## config.mk

```make
export PLATFORM = ihp-sg13g2
export DESIGN_NAME = ram_ctrl_flat
export DESIGN_NICKNAME = d
export VERILOG_FILES = /design/src/rtl/ram_ctrl_if.sv /design/src/rtl/ram_ctrl.sv /design/src/flat_wrapper.sv
export SDC_FILE = /design/constraint.sdc
export NUM_CORES = 1
export LEC_CHECK = 0
export BUFFER_PORTS_ARGS = -buffer_cell sg13g2_buf_2
export CAP_MARGIN = 20
export CORE_MARGIN = 17
export CORE_UTILIZATION = 52
export DETAILED_ROUTE_END_ITERATION = 8
export HOLD_SLACK_MARGIN = 0.1
export PLACE_DENSITY = 0.82
export REMOVE_ABC_BUFFERS = 1
export SYNTH_ARGS = -nofsm -noshare
export SYNTH_HDL_FRONTEND = slang
export SYNTH_SLANG_ARGS = --single-unit
```

## constraint.sdc

```tcl
create_clock -name clk -period 1.14 [get_ports clk]
set_input_delay 0.171 -clock clk [delete_from_list [all_inputs] [get_ports clk]]
set_output_delay 0.171 -clock clk [all_outputs]
set_load 0.1 [all_outputs]
```

## src/rtl/ram_ctrl_if.sv

```systemverilog
// rtl/ram_ctrl_if.sv - CPU request/response handshake bundle for ram_ctrl
interface ram_ctrl_if #(
    parameter int AW = 4,
    parameter int DW = 8
) ();
    // Request channel (CPU -> controller)
    logic          req_valid;
    logic          req_ready;
    logic          req_we;
    logic [AW-1:0] req_addr;
    logic [DW-1:0] req_wdata;

    // Response channel (controller -> CPU), reads only
    logic          rsp_valid;
    logic          rsp_ready;
    logic [DW-1:0] rsp_rdata;

    // CPU side
    modport master (
        output req_valid,
        output req_we,
        output req_addr,
        output req_wdata,
        input  req_ready,
        input  rsp_valid,
        input  rsp_rdata,
        output rsp_ready
    );

    // Controller side
    modport slave (
        input  req_valid,
        input  req_we,
        input  req_addr,
        input  req_wdata,
        output req_ready,
        output rsp_valid,
        output rsp_rdata,
        input  rsp_ready
    );
endinterface

```

## src/rtl/ram_ctrl.sv

```systemverilog
// rtl/ram_ctrl.sv - single-outstanding CPU front end for a synchronous RAM with optional fill after reset
module ram_ctrl #(
    parameter int            AW       = 4,
    parameter int            DW       = 8,
    parameter bit            INIT_EN  = 1'b1,
    parameter logic [DW-1:0] INIT_VAL = '0
) (
    input  logic          clk,
    input  logic          rst_n,
    ram_ctrl_if.slave     bus,
    output logic          init_done,
    output logic [AW-1:0] ram_addr,
    output logic [DW-1:0] ram_wdata,
    output logic          ram_wr,
    output logic          ram_rd,
    input  logic [DW-1:0] ram_rdata
);

    localparam logic [2:0] ST_INIT = 3'd0;
    localparam logic [2:0] ST_IDLE = 3'd1;
    localparam logic [2:0] ST_WR   = 3'd2;
    localparam logic [2:0] ST_RD   = 3'd3;
    localparam logic [2:0] ST_CAP  = 3'd4;
    localparam logic [2:0] ST_RSP  = 3'd5;

    localparam logic [2:0]    RESET_STATE = INIT_EN ? ST_INIT : ST_IDLE;
    localparam logic [AW-1:0] LAST_ADDR   = '1;

    logic [2:0]    state;
    logic [2:0]    state_nxt;
    logic [AW-1:0] init_cnt;
    logic [AW-1:0] addr_q;
    logic [DW-1:0] wdata_q;
    logic          rsp_valid_q;
    logic [DW-1:0] rsp_rdata_q;
    logic          accept;
    logic          init_last;

    // A request is taken only while idle; anything offered elsewhere is ignored
    assign accept    = (state == ST_IDLE) && bus.req_valid;
    assign init_last = (state == ST_INIT) && (init_cnt == LAST_ADDR);

    // Next-state decode: fill sweep, then one request at a time
    always_comb begin
        state_nxt = state;
        case (state)
            ST_INIT: if (init_last) state_nxt = ST_IDLE;
            ST_IDLE: if (bus.req_valid) state_nxt = bus.req_we ? ST_WR : ST_RD;
            ST_WR:   state_nxt = ST_IDLE;
            ST_RD:   state_nxt = ST_CAP;
            ST_CAP:  state_nxt = ST_RSP;
            ST_RSP:  if (bus.rsp_ready) state_nxt = ST_IDLE;
            default: state_nxt = ST_IDLE;
        endcase
    end

    // State register; reset drops any in-flight operation
    always_ff @(posedge clk) begin
        if (!rst_n) state <= RESET_STATE;
        else        state <= state_nxt;
    end

    // Fill address counter; restarts from 0 on every reset
    always_ff @(posedge clk) begin
        if (!rst_n)                 init_cnt <= '0;
        else if (state == ST_INIT)  init_cnt <= init_cnt + 1'b1;
    end

    // Fill-complete flag, sticky until the next reset
    always_ff @(posedge clk) begin
        if (!rst_n)          init_done <= !INIT_EN;
        else if (init_last)  init_done <= 1'b1;
    end

    // Request latch so the RAM sees stable address/data after the handshake
    always_ff @(posedge clk) begin
        if (!rst_n) begin
            addr_q  <= '0;
            wdata_q <= '0;
        end else if (accept) begin
            addr_q  <= bus.req_addr;
            wdata_q <= bus.req_wdata;
        end
    end

    // Response register: load from RAM output in CAP, hold until the CPU takes it
    always_ff @(posedge clk) begin
        if (!rst_n) begin
            rsp_valid_q <= 1'b0;
            rsp_rdata_q <= '0;
        end else if (state == ST_CAP) begin
            rsp_valid_q <= 1'b1;
            rsp_rdata_q <= ram_rdata;
        end else if ((state == ST_RSP) && bus.rsp_ready) begin
            rsp_valid_q <= 1'b0;
        end
    end

    // RAM pin drive; strobes are gated by rst_n so nothing reaches the RAM during reset
    always_comb begin
        ram_wr    = rst_n && ((state == ST_INIT) || (state == ST_WR));
        ram_rd    = rst_n && (state == ST_RD);
        ram_addr  = (state == ST_INIT) ? init_cnt : addr_q;
        ram_wdata = (state == ST_INIT) ? INIT_VAL : wdata_q;
    end

    assign bus.req_ready = (state == ST_IDLE);
    assign bus.rsp_valid = rsp_valid_q;
    assign bus.rsp_rdata = rsp_rdata_q;

endmodule

```

## src/flat_wrapper.sv

```systemverilog
// flat-port wrapper written by rule: the top's interface ports become plain ports
module ram_ctrl_flat 
#(
    parameter int            AW       = 4,
    parameter int            DW       = 8,
    parameter bit            INIT_EN  = 1'b1,
    parameter logic [DW-1:0] INIT_VAL = '0
)
  (clk, rst_n, init_done, ram_addr, ram_wdata, ram_wr, ram_rd, ram_rdata, bus_req_valid, bus_req_we, bus_req_addr, bus_req_wdata, bus_req_ready, bus_rsp_valid, bus_rsp_rdata, bus_rsp_ready);
  ram_ctrl_if #(.AW(AW), .DW(DW)) bus_i ();
  input  logic clk;
  input  logic rst_n;
  output logic init_done;
  output logic [AW-1:0] ram_addr;
  output logic [DW-1:0] ram_wdata;
  output logic ram_wr;
  output logic ram_rd;
  input  logic [DW-1:0] ram_rdata;
  input wire logic [$bits(bus_i.req_valid)-1:0] bus_req_valid;
  input wire logic [$bits(bus_i.req_we)-1:0] bus_req_we;
  input wire logic [$bits(bus_i.req_addr)-1:0] bus_req_addr;
  input wire logic [$bits(bus_i.req_wdata)-1:0] bus_req_wdata;
  output wire logic [$bits(bus_i.req_ready)-1:0] bus_req_ready;
  output wire logic [$bits(bus_i.rsp_valid)-1:0] bus_rsp_valid;
  output wire logic [$bits(bus_i.rsp_rdata)-1:0] bus_rsp_rdata;
  input wire logic [$bits(bus_i.rsp_ready)-1:0] bus_rsp_ready;
  assign bus_i.req_valid = bus_req_valid;
  assign bus_i.req_we = bus_req_we;
  assign bus_i.req_addr = bus_req_addr;
  assign bus_i.req_wdata = bus_req_wdata;
  assign bus_req_ready = bus_i.req_ready;
  assign bus_rsp_valid = bus_i.rsp_valid;
  assign bus_rsp_rdata = bus_i.rsp_rdata;
  assign bus_i.rsp_ready = bus_rsp_ready;
  ram_ctrl #(.AW(AW), .DW(DW), .INIT_EN(INIT_EN), .INIT_VAL(INIT_VAL)) u_core (.clk(clk), .rst_n(rst_n), .bus(bus_i), .init_done(init_done), .ram_addr(ram_addr), .ram_wdata(ram_wdata), .ram_wr(ram_wr), .ram_rd(ram_rd), .ram_rdata(ram_rdata));
endmodule
```

## ihp-sg13g2_excerpts/config.mk

```make
# Excerpt of ihp-sg13g2/config.mk
# A value set with ?= is a default, which the design's own settings replace.
export DONT_USE_CELLS += \
sg13g2_lgcp_1 \
sg13g2_sighold \
sg13g2_slgcp_1 \
sg13g2_dfrbp_2
export CORE_MARGIN ?= 17.5
export PLACE_DENSITY ?= 0.65
export MIN_ROUTING_LAYER    ?= Metal2
export MAX_ROUTING_LAYER    ?= Metal5
```

## ihp-sg13g2_excerpts/tech.lef

```lef
# Excerpt of ihp-sg13g2/lef/sg13g2_tech.lef
LAYER Metal1
  TYPE ROUTING ;
  DIRECTION HORIZONTAL ;
  PITCH 0.42 ;
  WIDTH 0.16 ;
END Metal1
LAYER Metal2
  TYPE ROUTING ;
  DIRECTION VERTICAL ;
  PITCH 0.48 ;
  WIDTH 0.20 ;
END Metal2
LAYER Metal3
  TYPE ROUTING ;
  DIRECTION HORIZONTAL ;
  PITCH 0.42 ;
  WIDTH 0.20 ;
END Metal3
LAYER Metal4
  TYPE ROUTING ;
  DIRECTION VERTICAL ;
  PITCH 0.48 ;
  WIDTH 0.20 ;
END Metal4
LAYER Metal5
  TYPE ROUTING ;
  DIRECTION HORIZONTAL ;
  PITCH 0.42 ;
  WIDTH 0.20 ;
END Metal5
# Excerpt of ihp-sg13g2/lef/sg13g2_stdcell.lef
SITE CoreSite
  CLASS CORE ;
  SIZE 0.48 BY 3.78 ;
END CoreSite
```

## ihp-sg13g2_excerpts/setRC.tcl

```tcl
# Excerpt of ihp-sg13g2/setRC.tcl
# kohm/um and pF/um, for estimates until the routed wires are extracted.
set_layer_rc -layer Metal2 -resistance 2.53519E-03 -capacitance 1.69121E-04
set_layer_rc -layer Metal3 -resistance 1.54329E-03 -capacitance 1.82832E-04
set_layer_rc -layer Metal4 -resistance 6.31424E-04 -capacitance 1.66454E-04
set_layer_rc -layer Metal5 -resistance 6.84051E-04 -capacitance 8.57431E-05
set_wire_rc -signal -resistance 2.07259E-03 -capacitance 1.73072E-04
set_wire_rc -clock -resistance 2.48603E-03 -capacitance 1.44812E-04
```

## ihp-sg13g2_excerpts/cells.lib

```liberty
/* Excerpt of the cell library that the flow read, with its values unchanged. Cells: for some kinds
   of gate, the type with the most total area after synthesis (run 1). Some cells of the worst setup
   path after layout (run 1) are included. Delay tables are given for some arcs of that path. Of an
   arc's conditions, only those that set its delay on the path are kept. The other tables are
   samples, cut to their first index points. Other cells, attributes and tables are omitted. */
/* ihp-sg13g2/lib/sg13g2_stdcell_typ_1p20V_25C.lib */
library (sg13g2_stdcell_typ_1p20V_25C) {
  delay_model : table_lookup;
  capacitive_load_unit (1,pf);
  leakage_power_unit : "1pW";
  time_unit : "1ns";
  voltage_unit : "1V";
  nom_temperature : 25;
  nom_voltage : 1.2;
  operating_conditions (sg13g2_stdcell_typ_1p20V_25C) {
    process : 1;
    temperature : 25;
    voltage : 1.2;
  }
  power_lut_template (POWER_7x7ds1) {
    variable_1 : input_transition_time;
    variable_2 : total_output_net_capacitance;
  }
  lu_table_template (TIMING_DELAY_7x7ds1) {
    variable_1 : input_net_transition;
    variable_2 : total_output_net_capacitance;
  }
  power_lut_template (passive_POWER_7x1ds1) {
    variable_1 : input_transition_time;
  }
  cell (sg13g2_a21oi_1) {
    area : 9.072;
    cell_leakage_power : 114.477;
    pin (Y) {
      direction : "output";
      function : "!((A1*A2)+B1)";
    }
    pin (A1) {
      direction : "input";
      capacitance : 0.00301392;
    }
    pin (A2) {
      direction : "input";
      capacitance : 0.00304949;
    }
    pin (B1) {
      direction : "input";
      capacitance : 0.00287829;
    }
  }
  cell (sg13g2_and2_1) {
    area : 9.072;
    cell_leakage_power : 137.61;
    pin (X) {
      direction : "output";
      function : "(A*B)";
    }
    pin (A) {
      direction : "input";
      capacitance : 0.00254256;
    }
    pin (B) {
      direction : "input";
      capacitance : 0.00253612;
    }
  }
  cell (sg13g2_buf_2) {
    area : 9.072;
    pin (X) {
      direction : "output";
      function : "A";
      timing () {
        related_pin : "A";
        timing_sense : positive_unate;
        timing_type : combinational;
        cell_rise (TIMING_DELAY_7x7ds1) {
          index_1 ("0.0186, 0.0966, 0.174, 0.3294, 0.6408, 1.263, 2.5074");
          index_2 ("0.001, 0.0468, 0.078, 0.1296, 0.216, 0.36, 0.6");
          values ( \
            "0.0560683, 0.126202, 0.169967, 0.241918, 0.362315, 0.562233, 0.895548", \
            "0.0935084, 0.164723, 0.20844, 0.280341, 0.400506, 0.601202, 0.934418", \
            "0.117733, 0.190429, 0.234213, 0.306203, 0.42641, 0.626761, 0.960431", \
            "0.152792, 0.229717, 0.272788, 0.344359, 0.46425, 0.664215, 0.997503", \
            "0.200937, 0.287749, 0.330368, 0.401223, 0.520785, 0.719891, 1.05289", \
            "0.26609, 0.368462, 0.411913, 0.48229, 0.601108, 0.800279, 1.13212", \
            "0.354724, 0.48041, 0.528316, 0.600564, 0.719995, 0.917843, 1.24889" \
          );
        }
      }
    }
    pin (A) {
      direction : "input";
      capacitance : 0.00261926;
    }
  }
  cell (sg13g2_dfrbpq_1) {
    area : 48.9888;
    cell_leakage_power : 510.516;
    pin (Q) {
      direction : "output";
      function : "IQ";
    }
    pin (CLK) {
      direction : "input";
      capacitance : 0.00276968;
      internal_power () {
        rise_power (passive_POWER_7x1ds1) {
          index_1 ("0.0186, 0.0966");
          values ( \
            "0.0110468, 0.0106605" \
          );
        }
      }
    }
    pin (D) {
      direction : "input";
      capacitance : 0.00141962;
    }
    pin (RESET_B) {
      direction : "input";
      capacitance : 0.00508666;
    }
    ff (IQ,IQN) {
      clear : "RESET_B'";
      clocked_on : "CLK";
      next_state : "D";
    }
  }
  cell (sg13g2_mux2_1) {
    area : 18.144;
    cell_leakage_power : 246.339;
    pin (X) {
      direction : "output";
      function : "(!S*A0)+(S*A1)";
      internal_power () {
        related_pin : "S";
        rise_power (POWER_7x7ds1) {
          index_1 ("0.0186, 0.0966");
          index_2 ("0.001, 0.0234, 0.039");
          values ( \
            "0.00907677, 0.00945737, 0.00948487", \
            "0.00898543, 0.00934673, 0.00940513" \
          );
        }
      }
    }
    pin (A0) {
      direction : "input";
      capacitance : 0.00278055;
    }
    pin (A1) {
      direction : "input";
      capacitance : 0.00288461;
    }
    pin (S) {
      direction : "input";
      capacitance : 0.00505031;
    }
  }
  cell (sg13g2_nor3_2) {
    area : 16.3296;
    pin (Y) {
      direction : "output";
      function : "!(A+B+C)";
      timing () {
        related_pin : "B";
        timing_sense : negative_unate;
        timing_type : combinational;
        cell_rise (TIMING_DELAY_7x7ds1) {
          index_1 ("0.0186, 0.0966, 0.174, 0.3294, 0.6408, 1.263, 2.5074");
          index_2 ("0.001, 0.0468, 0.078, 0.1296, 0.216, 0.36, 0.6");
          values ( \
            "0.0646975, 0.269395, 0.406645, 0.633352, 1.01275, 1.64505, 2.69874", \
            "0.0892436, 0.298488, 0.43628, 0.663492, 1.04352, 1.67575, 2.72967", \
            "0.103805, 0.324675, 0.46273, 0.689967, 1.07028, 1.70316, 2.75697", \
            "0.121817, 0.374676, 0.516109, 0.744561, 1.12484, 1.75806, 2.81241", \
            "0.144463, 0.459076, 0.61494, 0.853322, 1.23753, 1.87139, 2.92623", \
            "0.178861, 0.584793, 0.771326, 1.04058, 1.44919, 2.09473, 3.1501", \
            "0.233236, 0.762208, 1.00207, 1.33103, 1.8054, 2.50736, 3.5984" \
          );
        }
      }
    }
    pin (A) {
      direction : "input";
      capacitance : 0.00575969;
    }
    pin (B) {
      direction : "input";
      capacitance : 0.0057518;
    }
    pin (C) {
      direction : "input";
      capacitance : 0.00557185;
    }
  }
  cell (sg13g2_o21ai_1) {
    area : 9.072;
    cell_leakage_power : 126.64;
    pin (Y) {
      direction : "output";
      function : "!((A1+A2)*B1)";
      timing () {
        related_pin : "B1";
        timing_sense : negative_unate;
        timing_type : combinational;
        when : "(!A1 * A2)";
        cell_rise (TIMING_DELAY_7x7ds1) {
          index_1 ("0.0186, 0.0966, 0.174, 0.3294, 0.6408, 1.263, 2.5074");
          index_2 ("0.001, 0.0234, 0.039, 0.0648, 0.108, 0.18, 0.3");
          values ( \
            "0.0262113, 0.103863, 0.156151, 0.242507, 0.386914, 0.627693, 1.0289", \
            "0.049992, 0.147256, 0.200681, 0.287231, 0.43188, 0.672791, 1.0747", \
            "0.0625123, 0.18345, 0.241251, 0.329751, 0.474512, 0.715363, 1.11694", \
            "0.0802571, 0.241576, 0.311932, 0.411152, 0.56194, 0.803997, 1.20556", \
            "0.103777, 0.328262, 0.421662, 0.547293, 0.722422, 0.979961, 1.38616", \
            "0.13537, 0.446501, 0.576663, 0.744918, 0.972709, 1.28196, 1.72688", \
            "0.176977, 0.604649, 0.788552, 1.02673, 1.33513, 1.7471, 2.29607" \
          );
        }
      }
    }
    pin (A1) {
      direction : "input";
      capacitance : 0.00337155;
    }
    pin (A2) {
      direction : "input";
      capacitance : 0.0033406;
    }
    pin (B1) {
      direction : "input";
      capacitance : 0.00320963;
    }
  }
}
```

# Yosys cells after proc, flatten, opt, wreduce, memory -nomap -nowiden
# Cells that the tools add are included.
[word_totals]
in_bits = 25
register_bits = 29
[op_classes]
reduce_logical = 9
eq_ne = 9
n_mux = 9
add_sub_neg = 1
[ops]
columns = ["op", "count"]
rows = [
  ["$pmux W3 S5", 1],
  ["$mux W3", 3],
  ["$mux W8", 1],
  ["$eq A3 B2 Y1 const B", 2],
  ["$eq A3 B3 Y1 const B", 2],
  ["$logic_and A1 B1 Y1", 5],
  ["$add A4 B1 Y4 const B", 1],
  ["$eq A4 B4 Y1 const B", 1],
  ["$mux W4", 1],
  ["$ne A2 B2 Y1 const B", 2],
  ["$eq A3 B1 Y1 const B", 1],
  ["$logic_not A3 Y1", 1],
  ["$mux W1", 3],
  ["$reduce_and A3 Y1", 1],
  ["$ne A2 B1 Y1 const B", 1],
  ["$reduce_bool A2 Y1", 1],
  ["$logic_or A1 B1 Y1", 1],
]

# Longest topological paths before layout
# Gate-level depths: netlist (run 1).
[depth]
ltp_word = 4
depth_mapped = 5
ltp_nobuf = 3

# Worst setup path after synthesis (run 1)
# OpenSTA, ideal clock, no wires.
[synth_path]
path_type = "register -> output"
start = "register u_core.state[0]"
end = "output ram_wr"
arrival_ns = 1.299
setup_slack_ns = -0.330
stages_incl_launch_ff = 3
required_time_ns = 0.969
path_cell_list = "dfrbpq_1 buf_1 nor3_1"
[synth_between]
elab_chain_len = 3
elab_cells_between_ends = 4
[synth_rtl]
columns = ["element", "line", "text"]
rows = [
  ["from (decl)", "ram_ctrl.sv:29", "logic [2:0] state;"],
  ["from (signal assigned)", "ram_ctrl.sv:60", "else state <= state_nxt;"],
  ["$eq A3 B2 Y1 / $logic_not A3 Y1 (equally long branches)", "ram_ctrl.sv:101", "ram_wr = rst_n && ((state == ST_INIT) || (state == ST_WR));"],
  ["$logic_or A1 B1 Y1 (*)", "ram_ctrl.sv:101", ""],
  ["$logic_and A1 B1 Y1 (*)", "ram_ctrl.sv:101", ""],
  ["to (decl)", "flat_wrapper.sv:16", "output logic ram_wr;"],
]
# Every way passes the cells marked *; elsewhere a longest branch is shown, timed or not.

# Worst setup path after layout (run 1)
[layout_path]
start = "register u_core.state[2]"
end = "output ram_addr[0]"
[layout_between]
elab_chain_len = 2
[layout_rtl]
columns = ["element", "line", "text"]
rows = [
  ["$logic_not A3 Y1", "ram_ctrl.sv:103", "ram_addr = (state == ST_INIT) ? init_cnt : addr_q;"],
  ["$mux W4", "ram_ctrl.sv:103", ""],
  ["to (decl)", "flat_wrapper.sv:14", "output logic [AW-1:0] ram_addr;"],
]
# Every way passes these cells.

# Use of the excerpt's cells after synthesis (run 1)
[synth_cells_by_type]
columns = ["lib_cell", "count", "total_area_um2"]
rows = [
  ["dfrbpq_1", 29, 1420.7],
  ["mux2_1", 18, 326.6],
  ["and2_1", 27, 244.9],
  ["o21ai_1", 11, 99.8],
  ["a21oi_1", 10, 90.7],
  ["nor3_2", 2, 32.7],
  ["buf_2", 2, 18.1],
  ["other types (15)", 54, 464.4],
  ["all cells", 153, 2697.9],
]

# Worst setup path after layout (run 1), arc by arc
# Loads are pin plus wire capacitance. Wire resistance can move a delay away from a plain table lookup.
[layout_launch]
path_type = "register -> output"
launch_clock_arrival_ns = 0.2135
[layout_path_arcs]
columns = ["lib_cell", "arc", "edge_in_out", "wire_delay_in_ns", "input_transition_ns", "load_pF", "cell_delay_ns"]
rows = [
  ["dfrbpq_2", "CLK -> Q", "rise -> fall", 0.0000, 0.0350, 0.0155, 0.1944],
  ["nor3_2", "B -> Y", "fall -> rise", 0.0002, 0.0367, 0.0143, 0.1301],
  ["buf_2", "A -> X", "rise -> rise", 0.0003, 0.1221, 0.0256, 0.1398],
  ["nand2_2", "B -> Y", "rise -> fall", 0.0003, 0.0640, 0.0067, 0.0608],
  ["o21ai_1", "B1 -> Y", "fall -> rise", 0.0000, 0.0471, 0.0183, 0.1003],
  ["buf_16", "A -> X", "rise -> rise", 0.0002, 0.2088, 0.1038, 0.1467],
]
[layout_path_end]
arrival_ns = 0.9885
required_time_ns = 0.9690
setup_slack_ns = -0.0195

==> metrics.txt, run 1 <==
Compound-Gate Fraction of Synth Area 7.87%; ant diodes 0; failing checks negative setup slack; CP startpoint u_core.state[2]; core area 4870 µm²; nets@finish 283; synth cell count leaders 29 x dfrbpq_1, 27 x and2_1, 18 x mux2_1; post-synthesis mux area share 12.1%; #FFs+latches synth 29; Worst Skew 0.00332 ns; largest family of logic cells by synthesized area simple AND/OR/NAND/NOR gates; Die Y 106 µm; DP Wirelength 4480 µm; fmax 862 MHz; Clock Pin Slew Worst Setup and Hold Paths 0.04 ns; placed cell areas 3950 µm²; CTS tree done; outcome finished with violations; Post-Syn Area 2700 µm²; Post-Route Utilization 86.7%; RSZ-0062 raised after global routing yes; final hold violations 0; num rows 18; Slew Viols, Final 0; clock root cell buf_4; FF-to-FF End u_core.bus.rsp_rdata[4]; sequential cell area fraction in the yosys report 52.7%; Vias 1385; TAP cells 0; post-synthesis xor/xnor area fraction 0.538%; Slew @ Worst Pin 0.226 ns; top cells by area, synth dfrbpq_1 53%, mux2_1 12%, and2_1 9.1%; Die ar. 11200 µm²; Worst Path Arrival 0.99 ns; IO Port Bufs 49; Tcrit/Tclk final 102%; Synth Area per Inst 17.6 µm²; count leader, synth dfrbpq_1; WL Metal4 276 µm; clk sinks 29; final setup margin -0.0195 ns; Vias/cell 5.35; wire length per cell 23.4 µm; top_reg_cell synth dfrbpq_1; Critical Path Sink ram_addr[0]; setup TNS -0.0516 ns; post-route cell area 4220 µm²; synthesized instance count 153; first drt pass iteration count 4; Reg2Reg Launch Point u_core.state[2]; Final GP Congestion 0.519; # setup viols final 5; CP Launch Type flip-flop; DRC Markers 0; LEAKAGE 88.2 nW; I/O Pins 50; simple-gate share of the synthesized area 22.7%; largest net degree at the start of global routing 9; layout cell share with drive strength beyond 1 33.2%; maxcap violations 0; CTS Buf Count 9; Longest Clk Path Bufs 2; post-synth top area share 52.7%; Yosys warning count 1; grt total ovfl 0; area leader, netlist dfrbpq_1; Setup crit end kind output pin; die width 106 µm; CP max FO 5; Iter 0 DRT Violations 98; pwr dens 498 nW/µm²; Worst Hold Slack 0.125 ns; antenna viol nets, final 0; class of the most critical setup path flip-flop to output pin; final WL 6070 µm; FF-to-FF path depth 6; maximum level of the CTS H-tree 3; synth unique cells 22; first-pass GRT wire length 9530 µm; Metal2 WL 3420 µm; Layout area overhead 56.4%; Total GRT Usage 7.96%; vias in the first global route 1487; data required time at the worst endpoint 0.97 ns; number of fill cells 160; CTS Hold Bufs 0; Slew headroom 91.0%; Initial Util 55.4%; Reg2Reg Setup Slack 0.10 ns; worst skew pair latency 0.22 ns; worst hold path class input pin to flip-flop; VDD IR max 4.04 mV; routed wl Metal3 2370 µm; Final Critical Period 1.16 ns; antenna violations before repair 0; max-fanout violation count 0
==> critical path, stage by stage (launching register included) <==
cell      delay [ns]
dfrbpq_2        0.19
nor3_2          0.13
buf_2           0.14
nand2_2         0.06
o21ai_1         0.10
buf_16          0.15
==> state kept, by name (all words and copies together) (netlist names) <==
name and flops:
u_core.addr_q 4, u_core.wdata_q 8, u_core.bus.rsp_rdata 8, u_core.init_cnt 4, u_core.init_done 1, u_core.bus.rsp_valid 1, u_core.state 3
==> cell usage in the layout, fill, tap and decap left out, drive strengths merged <==
| cell type | n |
|---|---|
| a22oi | 2 |
| nor2 | 8 |
| o21ai | 11 |
| tiehi | 29 |
| nand2b | 2 |
| buf | 85 |
| mux2 | 18 |
| and3 | 1 |
| nand3b | 1 |
| a21oi | 10 |
| xnor2 | 1 |
| and2 | 27 |
| nand2 | 4 |
| nor3 | 3 |
| nor2b | 10 |
| dfrbpq | 29 |
| nand3 | 9 |
| inv | 7 |
| nand4 | 2 |
==> logic make-up after synthesis <==
family | after synthesis
and+or+nand+nor | 67
xor gates and xnor gates | 1
other | 1
AOI/OAI and AO/OA | 23
muxes | 18
DFF | 29
buffers and inverters | 14
==> report_power, final <==
| part | internal, mW | switching, mW |
|---|---|---|
| clock network | 0.296 | 0.241 |
| logic | 0.0817 | 0.0887 |
| registers | 1.39 | 0.00769 |
==> what timing repair did <==
action / 4_1_cts / 5_1_grt
setup buffers: 8 / 0
endpoints found under the hold margin: 0 / 0
resized for setup: 14 / 10
gates cloned: 0 / 0
endpoints found under the setup margin: 14 / 27
pin swaps: 1 / 1
==> metal layers <==
metal	vias to the layer above	track usage [%]
Metal1	721	-
Metal2	612	21.5
Metal3	50	11.2
Metal4	2	0.393
Metal5	-	0
==> area by class of cell <==
cell class | count | area (µm²) | share of cell area, %
flip-flops and latches | 29 | 1430 | 33.8
clock buffers | 9 | 131 | 3.10
clock inverters | 3 | 16.3 | 0.387
repair buffers | 76 | 1200 | 28.5
inverters | 4 | 21.8 | 0.516
multi-input cells | 109 | 1210 | 28.7
tie cells | 29 | 210 | 4.99
==> how the worst min path moves through the flow <==
stage | slack [ns] | to | cells past startpoint | startpoint
global placement | 0.27 | u_core.init_done | 2 | u_core.init_done
CTS | 0.12 | u_core.bus.rsp_rdata[3] | 3 | ram_rdata[3]
detailed placement | 0.29 | u_core.init_done | 2 | u_core.init_done
finish | 0.12 | u_core.bus.rsp_rdata[6] | 3 | ram_rdata[6]
global route | 0.11 | u_core.bus.rsp_rdata[6] | 3 | ram_rdata[6]
floorplan | 0.26 | u_core.state[1] | 1 | rst_n
==> per-stage QoR <==
step	setup WS [ns]	power [mW]	std cells
floorplan	-0.300	1.48	171
global placement	0.107	1.57	240
detailed placement	0.0555	1.57	240
CTS	-0.0358	2.11	260
global route	-0.0971	2.17	259
finish	-0.0195	2.10	259
Note: power is estimated with default switching activity, not from simulation.
==> run 2: changes to the inputs <==
--- a/config.mk
+++ b/config.mk
@@ -13,6 +13,7 @@
 export HOLD_SLACK_MARGIN = 0.1
 export PLACE_DENSITY = 0.82
 export REMOVE_ABC_BUFFERS = 1
+export SKIP_LAST_GASP = 1
 export SYNTH_ARGS = -nofsm -noshare
 export SYNTH_HDL_FRONTEND = slang
 export SYNTH_SLANG_ARGS = --single-unit
==> run 2 against run 1 <==
Effect of this change:
- critical path depth is the same
- fmax down 0.14%
- flip-flop and latch count unchanged
- the run still ends with negative setup slack unresolved
- critical path type unchanged
- wire length fell by 0.46%
- largest power group unchanged
- first-iteration DRC count down 26%
==> metrics.txt, run 2 (synthesized netlist as in run 1, its figures left out) <==
outcome finished with violations; failing checks negative setup slack; Slew headroom 90.7% (-0.29 points); max-fanout violation count 0 (unchanged); core area 4870 µm² (unchanged); first drt pass iteration count 4 (unchanged); Final Critical Period 1.16 ns (+0.00162 ns); commonest non-fill, non-tap cells in the layout 43 x buf_2, 29 x tiehi, 27 x and2_1; I/O Pins 50 (unchanged); final hold violations 0 (unchanged); Clock Pin Slew Worst Setup and Hold Paths 0.04 ns (about the same); final WL 6040 µm (-0.46%); CTS tree done; fmax 861 MHz (-0.14%); TAP cells 0 (unchanged); ant diodes 0 (unchanged); Worst Skew 0.00320 ns (-0.000120 ns); Slew @ Worst Pin 0.233 ns (+0.00731 ns); grt total ovfl 0 (unchanged); Layout Cells excl Fill 259 (unchanged); Tcrit/Tclk final 102% (+0.14 points); CP max FO 5 (unchanged); layout cell share with drive strength beyond 1 33.2% (unchanged); pwr dens 498 nW/µm² (about the same); Initial Util 55.4% (unchanged); worst skew pair latency 0.21 ns (about the same); maximum level of the CTS H-tree 3 (unchanged); vias in the first global route 1481 (-0.40%); nets@finish 283 (unchanged); Longest Clk Path Bufs 2 (unchanged); wire length per cell 23.3 µm (-0.46%); Total GRT Usage 7.94% (-0.019 points); CP Launch Type flip-flop; maxcap violations 0 (unchanged); Worst Path Arrival 0.99 ns (about the same); final setup margin -0.0211 ns (-0.00162 ns); Post-Route Utilization 86.7% (unchanged); DRC Markers 0 (unchanged); Vias/cell 5.34 (about the same); Metal2 WL 3350 µm (-1.8%); routed wl Metal3 2370 µm (-0.13%); die width 106 µm (unchanged); Final GP Congestion 0.519 (unchanged); Vias 1384 (-0.072%); data required time at the worst endpoint 0.97 ns (about the same); IO Port Bufs 49 (unchanged); DP Wirelength 4480 µm (unchanged); largest net degree at the start of global routing 9 (unchanged); WL Metal4 315 µm (+14%); Layout area overhead 56.4% (unchanged); Slew Viols, Final 0 (unchanged); antenna violations before repair 0 (unchanged); Setup crit end kind output pin; # setup viols final 5 (unchanged); CTS Buf Count 9 (unchanged); Die ar. 11200 µm² (unchanged); clock root cell buf_4; worst hold path class input pin to flip-flop; clk sinks 29 (unchanged); antenna viol nets, final 0 (unchanged); Iter 0 DRT Violations 73 (-26%); placed cell areas 3950 µm² (unchanged); first-pass GRT wire length 9500 µm (-0.30%); Cells after DPL 240 (unchanged); post-layout total power 2.10 mW (about the same); class of the most critical setup path flip-flop to output pin; post-route cell area 4220 µm² (unchanged); RSZ-0062 raised after global routing yes; num rows 18 (unchanged); LEAKAGE 88.2 nW (unchanged); setup TNS -0.0585 ns (-0.00690 ns); most common cell after layout, fill and taps aside buf_2; Die Y 106 µm (unchanged); VDD IR max 4.05 mV (about the same)
## run 2: cell counts in the layout (fill, tap and decap cells not counted)
No cell type changed its count.
## run 2: path summary, 6_finish.rpt
check	startpoint	depth (start not counted)	endpoint	slack (ns)
setup / recovery	u_core.state[1]	5	ram_addr[0]	-0.02
hold / removal	ram_rdata[6]	3	u_core.bus.rsp_rdata[6]	0.12
setup reg to reg	u_core.state[0]	6	u_core.bus.rsp_rdata[4]	0.11
hold reg to reg	u_core.init_done	2	u_core.init_done	0.30
## run 2: power by group
part / internal [mW] / switching (mW) / total, mW
clock: 0.296 / 0.242 / 0.538
combinational: 0.0817 / 0.0888 / 0.171
sequential: 1.39 / 0.00767 / 1.39
## run 2: stage by stage
stage / hold WS, ns / setup slack (ns)
global placement: 0.273 / 0.107
floorplan: 0.258 / -0.300
finish: 0.125 / -0.0211
CTS: 0.116 / -0.0358
global route: 0.114 / -0.0971
detailed placement: 0.285 / 0.0555
## run 2: area by class of cell
type | instances | area [µm²]
clock inverters | 3 | 16.3
clock buffers | 9 | 131
fillers | 160 | 648
multi-input cells | 109 | 1210
tie cells | 29 | 210
repair buffers | 76 | 1200
inverters | 4 | 21.8
flip-flops and latches | 29 | 1430
## run 2: timing repair
item | in CTS | in global routing
hold buffers | 0 | 0
setup endpoints to repair | 14 | 27
gates resized for setup | 13 | 11
pin swaps | 1 | 1
setup buffers | 8 | 0
## run 2: layer usage
layer / GRT usage (%) / share of wire, %
Metal2: 21.5 / 56
Metal3: 11.2 / 39
Metal4: 0.393 / 5.2
Metal5: 0 / 0
## run 2: worst max-delay path, stage by stage (launching register included)
cell and delay, ns:
dfrbpq_2 0.19, nor3_2 0.14, buf_2 0.14, nand2_2 0.06, o21ai_1 0.10, buf_16 0.15
